**src/rtl/fetch_pkg.sv**
```systemverilog
// Shared types and constants for the instruction fetch unit.
// Latency: n/a (declarations only).
// Backpressure: n/a.
package fetch_pkg;

    localparam int INSTR_W = 32;

    localparam logic [INSTR_W-1:0] NOP_INSTR = 32'h0000_0000;

    typedef enum logic [1:0] {
        IDLE  = 2'd0,
        RUN   = 2'd1,
        DRAIN = 2'd2
    } fetch_state_e;

endpackage

```
**src/rtl/fetch_fifo.sv**
```systemverilog
// Instruction buffer: power-of-2 circular FIFO with synchronous flush.
// Latency: a push is visible at the head on the cycle after the write edge.
// Backpressure: none internally; the caller never pushes when full or pops when empty.
module fetch_fifo #(
    parameter int WIDTH = 64,
    parameter int DEPTH = 4
) (
    input  logic                   clk,
    input  logic                   rst_n,
    input  logic                   push_i,
    input  logic [WIDTH-1:0]       push_dat_i,
    input  logic                   pop_i,
    input  logic                   flush_i,
    output logic [WIDTH-1:0]       head_dat_o,
    output logic [$clog2(DEPTH):0] occupancy_o
);

    localparam int AW = $clog2(DEPTH);
    localparam int CW = AW + 1;

    logic [WIDTH-1:0] mem_q [DEPTH];
    logic [AW-1:0]    wr_ptr_q;
    logic [AW-1:0]    rd_ptr_q;
    logic [CW-1:0]    count_q;

    // Pointer and count update; flush wins over a coincident push or pop.
    always_ff @(posedge clk or negedge rst_n) begin
        if (!rst_n) begin
            wr_ptr_q <= '0;
            rd_ptr_q <= '0;
            count_q  <= '0;
        end else if (flush_i) begin
            wr_ptr_q <= '0;
            rd_ptr_q <= '0;
            count_q  <= '0;
        end else begin
            if (push_i) begin
                wr_ptr_q <= wr_ptr_q + AW'(1);
            end
            if (pop_i) begin
                rd_ptr_q <= rd_ptr_q + AW'(1);
            end
            count_q <= count_q + CW'(push_i) - CW'(pop_i);
        end
    end

    // Entry storage; cleared at reset so the head reads zero before any write.
    always_ff @(posedge clk or negedge rst_n) begin
        if (!rst_n) begin
            for (int i = 0; i < DEPTH; i++) begin
                mem_q[i] <= '0;
            end
        end else if (push_i && !flush_i) begin
            mem_q[wr_ptr_q] <= push_dat_i;
        end
    end

    assign head_dat_o  = mem_q[rd_ptr_q];
    assign occupancy_o = count_q;

endmodule

```
**src/rtl/fetch_unit.sv**
```systemverilog
// Instruction fetch: issues word fetches, buffers responses, handles redirect/drain. Optional perf counters under FETCH_PERF_CNT_EN.
// Latency: response registered into the buffer, so fetch-to-decode is at least 2 cycles.
// Backpressure: requests stall when buffered + outstanding reaches DEPTH; decode stalls via dec_ready.
module fetch_unit
    import fetch_pkg::*;
#(
    parameter int              XLEN     = 32,
    parameter int              DEPTH    = 4,
    parameter logic [XLEN-1:0] RESET_PC = '0
) (
    input  logic                   clk,
    input  logic                   rst_n,
    output logic                   imem_req_valid,
    output logic [XLEN-1:0]        imem_req_addr,
    input  logic                   imem_req_ready,
    input  logic                   imem_rsp_valid,
    input  logic [INSTR_W-1:0]     imem_rsp_data,
    input  logic                   redirect_valid,
    input  logic [XLEN-1:0]        redirect_pc,
    output logic                   dec_valid,
    output logic [INSTR_W-1:0]     dec_instr,
    output logic [XLEN-1:0]        dec_pc_plus4,
    input  logic                   dec_ready,
    output logic [$clog2(DEPTH):0] occupancy
`ifdef FETCH_PERF_CNT_EN
    ,
    output logic [31:0]            perf_flush_cnt,
    output logic [31:0]            perf_empty_cnt
`endif
);

    localparam int CW = $clog2(DEPTH) + 1;
    localparam int EW = INSTR_W + XLEN;
    localparam logic [CW:0] DEPTH_C = (CW + 1)'(DEPTH);

    fetch_state_e  state_q, state_d;
    logic [XLEN-1:0] fetch_pc_q, fetch_pc_d;
    logic [XLEN-1:0] rsp_pc_q, rsp_pc_d;
    logic [CW-1:0]   outst_q, outst_d;
    logic [CW-1:0]   drop_q, drop_d;

    logic            req_vld;
    logic            push;
    logic            pop;
    logic            flush;
    logic [EW-1:0]   push_dat;
    logic [EW-1:0]   head_dat;
    logic [CW-1:0]   occ;
    logic [CW:0]     inflight;
    logic [XLEN-1:0] redir_pc;

    assign redir_pc = {redirect_pc[XLEN-1:2], 2'b00};
    assign inflight = {1'b0, occ} + {1'b0, outst_q};
    assign push_dat = {imem_rsp_data, rsp_pc_q + XLEN'(4)};
    assign pop      = dec_valid && dec_ready;

    // State and fetch bookkeeping registers.
    always_ff @(posedge clk or negedge rst_n) begin
        if (!rst_n) begin
            state_q    <= IDLE;
            fetch_pc_q <= RESET_PC;
            rsp_pc_q   <= RESET_PC;
            outst_q    <= '0;
            drop_q     <= '0;
        end else begin
            state_q    <= state_d;
            fetch_pc_q <= fetch_pc_d;
            rsp_pc_q   <= rsp_pc_d;
            outst_q    <= outst_d;
            drop_q     <= drop_d;
        end
    end

    // Next-state, request issue and buffer write/flush decisions.
    always_comb begin
        state_d    = state_q;
        fetch_pc_d = fetch_pc_q;
        rsp_pc_d   = rsp_pc_q;
        outst_d    = outst_q;
        drop_d     = drop_q;
        req_vld    = 1'b0;
        push       = 1'b0;
        flush      = 1'b0;
        case (state_q)
            IDLE: begin
                state_d = RUN;
                if (redirect_valid) begin
                    fetch_pc_d = redir_pc;
                    rsp_pc_d   = redir_pc;
                end
            end
            RUN: begin
                req_vld = (inflight < DEPTH_C) && !redirect_valid;
                if (redirect_valid) begin
                    // A response landing this cycle belongs to the old path and is
                    // discarded here, so it no longer needs dropping later.
                    flush      = 1'b1;
                    fetch_pc_d = redir_pc;
                    rsp_pc_d   = redir_pc;
                    outst_d    = outst_q - CW'(imem_rsp_valid);
                    drop_d     = outst_d;
                    state_d    = (outst_d != '0) ? DRAIN : RUN;
                end else begin
                    if (req_vld && imem_req_ready) begin
                        fetch_pc_d = fetch_pc_q + XLEN'(4);
                    end
                    if (imem_rsp_valid) begin
                        push     = 1'b1;
                        rsp_pc_d = rsp_pc_q + XLEN'(4);
                    end
                    outst_d = outst_q + CW'(req_vld && imem_req_ready) - CW'(imem_rsp_valid);
                end
            end
            DRAIN: begin
                if (imem_rsp_valid) begin
                    drop_d  = drop_q - CW'(1);
                    outst_d = outst_q - CW'(1);
                end
                if (drop_d == '0) begin
                    state_d = RUN;
                end
                // A further redirect only retargets; the stale responses still in
                // flight are already counted.
                if (redirect_valid) begin
                    fetch_pc_d = redir_pc;
                    rsp_pc_d   = redir_pc;
                end
            end
            default: begin
                state_d = IDLE;
            end
        endcase
    end

    fetch_fifo #(
        .WIDTH(EW),
        .DEPTH(DEPTH)
    ) u_fifo (
        .clk        (clk),
        .rst_n      (rst_n),
        .push_i     (push),
        .push_dat_i (push_dat),
        .pop_i      (pop),
        .flush_i    (flush),
        .head_dat_o (head_dat),
        .occupancy_o(occ)
    );

    assign imem_req_valid = req_vld;
    assign imem_req_addr  = fetch_pc_q;
    assign occupancy      = occ;
    assign dec_valid      = (occ != '0);
    assign dec_instr      = dec_valid ? head_dat[EW-1:XLEN] : NOP_INSTR;
    assign dec_pc_plus4   = dec_valid ? head_dat[XLEN-1:0] : '0;

`ifdef FETCH_PERF_CNT_EN
    logic [31:0] flush_cnt_q;
    logic [31:0] empty_cnt_q;

    // Count redirects and cycles where decode wanted an instruction but none was buffered.
    always_ff @(posedge clk or negedge rst_n) begin
        if (!rst_n) begin
            flush_cnt_q <= '0;
            empty_cnt_q <= '0;
        end else begin
            if (redirect_valid) begin
                flush_cnt_q <= flush_cnt_q + 32'd1;
            end
            if (dec_ready && !dec_valid) begin
                empty_cnt_q <= empty_cnt_q + 32'd1;
            end
        end
    end

    assign perf_flush_cnt = flush_cnt_q;
    assign perf_empty_cnt = empty_cnt_q;
`endif

endmodule
```
**config.mk**
```make
export PLATFORM = asap7
export DESIGN_NAME = fetch_unit
export DESIGN_NICKNAME = d
export VERILOG_FILES = /design/src/rtl/fetch_pkg.sv /design/src/rtl/fetch_fifo.sv /design/src/rtl/fetch_unit.sv
export SDC_FILE = /design/constraint.sdc
export NUM_CORES = 1
export LEC_CHECK = 0
export BUFFER_PORTS_ARGS = -buffer_cell BUFx2_ASAP7_75t_R
export CORE_MARGIN = 1
export CORE_UTILIZATION = 61
export CORNER = BC
export DETAILED_ROUTE_END_ITERATION = 7
export PLACE_DENSITY = 0.82
export SYNTH_ARGS = -nofsm -noshare
export SYNTH_HDL_FRONTEND = slang
export SYNTH_HIERARCHICAL = 1
export SYNTH_MINIMUM_KEEP_SIZE = 0
export SYNTH_SLANG_ARGS = --single-unit
```
**constraint.sdc**
```tcl
# times in ps, capacitances in fF
create_clock -name clk -period 330 [get_ports clk]
set_input_delay 66 -clock clk [delete_from_list [all_inputs] [get_ports clk]]
set_output_delay 66 -clock clk [all_outputs]
set_load 10 [all_outputs]
```
==> impl_summary.md, run 1 <==
Layout
The fraction of final layout cells with drive strength greater than 1 is 0.320. The post-layout net count is 2635. The area added between synthesis and finish is 11.1%. For this run, the share of the core covered by cells in the final layout is 0.686. The final antenna diode count is 0. After the flow finishes, the layout carries non-filler instances totaling 2733.

Outcome
The final reports fail on negative hold slack, negative setup slack. The run finished, with violations left.

Synth
The synthesized-area fraction occupied by ao, oa, aoi and oai cells is 0.228. Of the total synthesized cell area, the portion taken by XOR and XNOR cells is 0.0173. The Yosys step of the flow raised 33 warnings. After synthesis, the largest family of logic cells by area is compound AO/OA/AOI/OAI gates. The distinct cell type count after synthesis is 42.

Of the total synthesized cell area, the portion taken by full adders, half adders and majority gates is 0.00137. The number of synthesized register bits is 331. Counting every instance in the synthesized netlist gives 2199. The simple-gate share of the synthesized area is 0.212.

The sequential element share of the synthesized area is 0.422. The synthesized netlist occupies a cell area of 297 sq um. Dividing the synthesized area by the synthesized cell count gives 0.135 sq um. For this run, asynchronously set or reset flops after synthesis account for 1.00. The most used flip-flop cell after synthesis is DFFASRHQNx1.

Floorplanning
The die boundary width is 24.1 microns. The floorplan has 81 rows. The total area inside the core boundary comes to 482 sq um. Pin placement for this block handled 171 I/O pins. For this configuration, the core starts out at a cell density of 0.617. Measured along the y axis, the die boundary spans 24.1 microns.

The die area is 580 sq um.

Global routing
The global-route wire length before repair is 10500 microns. Global routing finished with a remaining overflow of 0. The overall track demand over capacity in global routing is 0.135. Entering global routing, the biggest net connects 195 pins.

The number of global-route vias before repair came to 20100.

Drt
After detailed routing, the average wire length per cell comes to 2.60 microns. The starting DRC count in detailed routing is 866. The wire length reported by the detailed router is 7100 microns.

The number of remaining DRC errors is 0. The highest layer used for signal routing is M6. The number of optimization iterations in the first detailed-route pass is 4. The routed wire length on M4 is 1130 microns. The M2 wire length is 2250 microns. The number of vias in the routed layout is 23300. The sum of M3 wire segment lengths after detailed routing is 3580 microns. The number of nets with antenna violations after detailed routing is 0. Dividing the detail-routed via count by the number of cells gives 8.52.

Setup path
Walking the worst path, the cells encountered are BUFx6f, BUFx24, NAND2x2, OA211x2, AO21x1, AND2x4, BUFx3. The number of buffers and inverters on the critical path is 3. Among all stages on the critical path, the largest delay is contributed by DFFASRHQNx1. The path type of the worst setup path is flop to output port. At the worst endpoint, the arrival time is 269 ps.

In this design, the largest share of critical-path delay is due to buffers and inverters. The kind of launch point of the worst setup path is a flop. STA puts the critical path data required time at 264 ps. The endpoint kind of the worst setup timing path is an output port. In this run the worst path has a maximum fanout of 42.

The largest single stage delay on the critical path is 43 ps.

Clock tree
Buffers inserted during clock tree synthesis total 18. The tree is rooted in a BUFx8. The clock insertion delay at the later pin of the skew report is 70 ps. The clock passes through at most 3 buffers. Clock-pin slew was measured on the worst setup and hold paths at 14 ps. The CTS tree is built. In this run the number of H-tree levels came out at 1.

The clock net in this run drives a total of 331 sinks.

Timing
In this run the tightest slew margin relative to its limit is 0.136. Hold timing on the final database bottoms out at a slack of -1.45 ps. In the finished design, the share of the clock period the worst path needs comes to 1.01. For this run, the top clock speed supported by timing is 2.99 GHz. Setup violations remaining at the end of the flow were counted as 5. For the finished layout, the period the worst path requires is 335 ps. Setup repair after global routing could not meet its margin everywhere. For the pin with the worst max-slew slack, the measured transition is 276 ps. The final-report hold violation count was 2.

Summed over all failing endpoints, the final setup total negative slack is -15.2 ps. In the post-route analysis, the smallest setup slack over all paths is -4.55 ps. The final setup skew is 7.39 ps. The final-report max-slew violation count is 0.

Worst hold path
The classification of the worst-slack hold path is input port to async pin.

Run
Across the run, the number of max-cap violations was 0.

Power
For this design the ratio of total power to cell area is 30500 nW/um^2. IR analysis of the VDD net gives a maximum drop of 19200 uV. The analysis attributes to cell leakage a power of 170 nW.

Placed design
The HPWL after detailed placement is 3960 microns. Port buffering added 166 buffers. Including well taps, the total number of placed cells is 2685.

The final RePlAce weighted congestion is 0.564.
-- area by class of cell --
class	count	area, sq um
clock buffer	27	6.93
sequential	331	125
clock inverter	1	0.0875
fill	2399	151
tap	162	4.72
timing repair buffer	236	25.0
multi-input combinational	1318	139
tie	341	14.9
inverter	317	14.0
-- cell usage in the layout, fill, tap and decap left out, drive strengths merged, types with 25 or more instances in the layout --
cell type and instances:
AND2 90, AND5 193, AO21 378, AOI22 25
BUF 263, DFFASRHQN 331, INV 318, NAND2 80
NOR2 87, OA21 102, OA211 73, OAI21 29
OR2 26, OR3 42, OR5 68, TIEHI 331
-- final timing paths --
kind	from	end	slack (ps)	cells after the start
max in group asynchronous	rst_n	state_q[0]	210	2
max reg2reg	rsp_pc_q[5]	u_fifo/mem_q[159]	25	7
min in group clk	redirect_pc[29]	imem_req_addr[29]	11	3
max	u_fifo/rd_ptr_q[0]	dec_pc_plus4[30]	-5	7
min	rst_n	u_fifo/mem_q[225]	-1	1
min reg2reg	u_fifo/mem_q[227]	u_fifo/mem_q[227]	40	1
-- metrics by stage --
stage	power, W	hold WS, ps	worst slack [ps]	cell area [sq um]
floorplan	0.00764	38.2	10.2	312
global placement	0.00827	39.3	30.7	314
detailed placement	0.00833	39.6	28.5	314
CTS	0.00949	1.51	-1.52	322
global route	0.0103	-1.02	-9.75	331
finish	0.0101	-1.45	-4.55	331
-- cells in the mapped netlist (68+ instances only) --
| cell | n | area [sq um] |
|---|---|---|
| AND5x1 | 193 | 22.5 |
| NOR2x1 | 87 | 7.61 |
| BUFx2 | 171 | 12.5 |
| AND2x2 | 90 | 7.87 |
| DFFASRHQNx1 | 331 | 125 |
| OR5x1 | 68 | 7.93 |
| OA21x2 | 102 | 10.4 |
| AO21x1 | 201 | 17.6 |
| OA211x2 | 73 | 8.51 |
| NAND2x1 | 80 | 7.00 |
| INVx1 | 313 | 13.7 |
| AO21x2 | 177 | 18.1 |
-- cells by family after synthesis --
family / after synthesis
AO/OA/AOI/OAI: 654
AND/OR/NAND/NOR: 630
buffers and inverters: 547
flip-flops: 331
XOR/XNOR: 32
other: 3
adder cells (fa/ha/maj): 2
-- registers in the layout, indices dropped and copies added, names as in the netlist --
signal              cells
rsp_pc_q               30
u_fifo/mem_q          256
u_fifo/occupancy_o      3
imem_req_addr          30
state_q                 2
u_fifo/rd_ptr_q         2
outst_q                 3
drop_q                  3
u_fifo/wr_ptr_q         2
-- metal layers --
layer,vias up,track usage
M1,8118,-
M2,12600,0.331
M3,2414,0.282
M4,156,0.0328
M5,4,0.0169
M6,0,0
M7,-,0
-- report_power, final --
group	switching (W)	leakage, nW	internal (W)
logic	0.00353	126	0.00265
clock network	0.000527	6.86	0.000585
registers	0.000523	36.6	0.00226
total	0.00458	170	0.00549
-- repair_timing --
action / in CTS / in global routing
gates resized for setup: 36 / 142
gates cloned: 0 / 13
setup buffers: 2 / 4
setup endpoints to repair: 64 / 64
pin swaps: 0 / 31
hold buffers: 0 / 0
(Power assumes the default switching activity.)
==> run 2: changes to the inputs <==
Settings changed: BUFFER_PORTS_ARGS -buffer_cell BUFx2_ASAP7_75t_R to -buffer_cell BUFx4_ASAP7_75t_R, CORE_UTILIZATION 61 to 55, PLACE_DENSITY 0.82 to 0.76.
==> run 2 against run 1 <==
The run now ends clean. Sequential cell count did not move. Largest cell class unchanged. Worst hold slack improved by 5.5 ps. Clock power barely moved. Combinational power down 0.8%. Maximum frequency up 2.5%. Count of clock-buffer cells in the layout down 2.
==> impl_summary.md, run 2 (same netlist as run 1, synthesis figures left out) <==
Timing
The final-report max-slew violation count is 0. The clock period minus final worst setup slack is 327 ps. Setup repair after global routing could not meet its margin everywhere. Setup violations remaining at the end of the flow were counted as 0. The timing-limited maximum frequency is 3.06 GHz. Final hold analysis gives a worst-case slack of 4.02 ps. The relative max-transition margin is 0.0294. The final setup skew is 7.74 ps. The pin slew with the least headroom to its limit is 311 ps.

The final-report hold violation count is 0. The final-layout setup total negative slack is 0 ps. The post-route clock period utilization is 0.989.

Layout
The final antenna diode count is 0. Counting flops per register, the top entry is u_fifo/mem_q. Once layout is complete, the cells apart from fillers number 2760. In the final layout, the share of cells above drive strength 1 is 0.311. The post-layout net count is 2653. The register with the most flip-flops in the layout has 256 of them. Relative to the synthesized area, the layout overhead comes to 11.5%.

In the layout the commonest cells are 331 x DFFASRHQNx1, 331 x TIEHIx1, 310 x INVx1.

Drt
The first TritonRoute pass finished after 4 iterations. The average wire per cell in the routed design is 2.62 microns. The number of nets with antenna violations after detailed routing is 0. After the first detailed-routing iteration, the DRC count stood at 718. The detailed router placed 23200 vias in this run. The number of remaining DRC errors is 0.

Summed over all layers, the routed wires come to 7240 microns. In the routed layout, each cell is associated on average with a via count of 8.40.

Setup path
Data on the critical path arrives at its endpoint at 261 ps. At the worst endpoint, the required time is 264 ps. The kind of launch point of the worst setup path is a flop.

The critical path is of the flop to output port type. In this run the critical register-to-register path is launched from rsp_pc_q[5]. STA classifies the critical path endpoint as an output port. The largest fanout of any net on the critical path is 14. The worst register-to-register path ends at u_fifo/mem_q[223]. Across all register-to-register paths, the minimum setup slack is 14 ps. The worst-case reg-to-reg path depth is 7.

Global routing
Entering global routing, the biggest net connects 195 pins. In the global route stage, overall resource usage came out at 0.130. The total overflow left after global routing is 0. The global-route wire length before repair is 11100 microns. The number of global-route vias before repair is 20500.

Run
The number of max-cap violations is 0.

Floorplanning
Measured along the y axis, the die boundary spans 25.3 microns. The placeable core area is 533 sq um. From left edge to right edge, the die measures 25.3 microns. The die covers 638 sq um. The row count is 85. For this configuration, the core starts out at a cell density of 0.558.

171 I/O pins were placed.

Clock tree
The maximum level of the CTS H-tree is 1. The clock slew at the register clock pins of the worst setup and hold paths is 13 ps. TritonCTS created 19 clock buffers. The longest clock path from root to sink contains 3 buffers. The buffer type at the clock tree root is BUFx8. The CTS tree is built. The later pin in the worst-skew pair is clocked with a latency of 69 ps. The TritonCTS sink count is 331.

Outcome
The run finished with clean final reports.

Placed design
The number of cells after detailed placement is 2706. Buffers placed on the I/O ports in this run total 166. The HPWL after detailed placement is 4140 microns.

The final RePlAce weighted congestion is 0.558.

Worst hold path
In this run the worst hold path is classified as input port to async pin.

Power
The leakage power total is 169 nW. Summing internal, switching and leakage power gives 0.00999 W. The maximum vdd drop is 14100 uV.

For this design the ratio of total power to cell area is 30100 nW/um^2.
==> run 2: repair_timing <==
item / in CTS / in global routing
setup buffers: 4 / 10
endpoints found under the setup margin: 65 / 50
hold buffers: 1 / 0
pin swaps: 1 / 4
resized for setup: 18 / 56
endpoints found under the hold margin: 2 / 0
cloned: 5 / 4
==> run 2: final cells by class <==
cell class / instances / area [sq um]
clock buffers: 25 / 6.66
clock inverters: 5 / 0.437
fillers: 2748 / 201
inverters: 317 / 14.0
multi-input cells: 1319 / 137
flip-flops and latches: 331 / 125
well taps: 170 / 4.96
tie cells: 341 / 14.9
repair buffers: 252 / 28.3
==> run 2: worst max path at each step <==
stage                     depth (start not counted)                   from           endpoint  slack (ps)
after floorplan                                  11  u_fifo/occupancy_o[1]         outst_q[2]          10
after global placement                            7            rsp_pc_q[5]  u_fifo/mem_q[223]          27
after detailed placement                          7            rsp_pc_q[5]  u_fifo/mem_q[223]          24
after CTS                                         6     u_fifo/rd_ptr_q[0]   dec_pc_plus4[11]         0.2
after global routing                              7     u_fifo/rd_ptr_q[0]      dec_instr[21]          -5
final                                             7     u_fifo/rd_ptr_q[0]   dec_pc_plus4[12]           3
==> run 2: layer usage <==
metal	track usage	routed length (microns)	part of all wire
M3	0.270	3620	0.50
M7	0	0	0
M6	0	0	0
M5	0.0156	115	0.016
M2	0.323	2450	0.34
M4	0.0278	1060	0.15
==> run 2: per-stage QoR <==
stage	area [sq um]	setup WS, ps	util
2_1_floorplan	312	10.2	-
3_3_place_gp	320	26.6	0.601
3_5_place_dp	320	24.2	0.601
4_1_cts	329	0.242	0.617
5_1_grt	332	-4.70	0.622
6_report	332	3.49	0.622
==> run 2: critical path, cell delays in order (launching register included) <==
cell	delay (ps)
DFFASRHQNx1	49
BUFx6f	21
BUFx12f	19
NAND2x1	7
OA211x2	26
AO21x1	20
AND2x4	16
BUFx4	25
==> run 2: power by group <==
part / leakage [nW] / switching [W] / internal [W]
logic: 126 / 0.00350 / 0.00263
registers: 36.6 / 0.000484 / 0.00226
clock network: 6.88 / 0.000544 / 0.000572
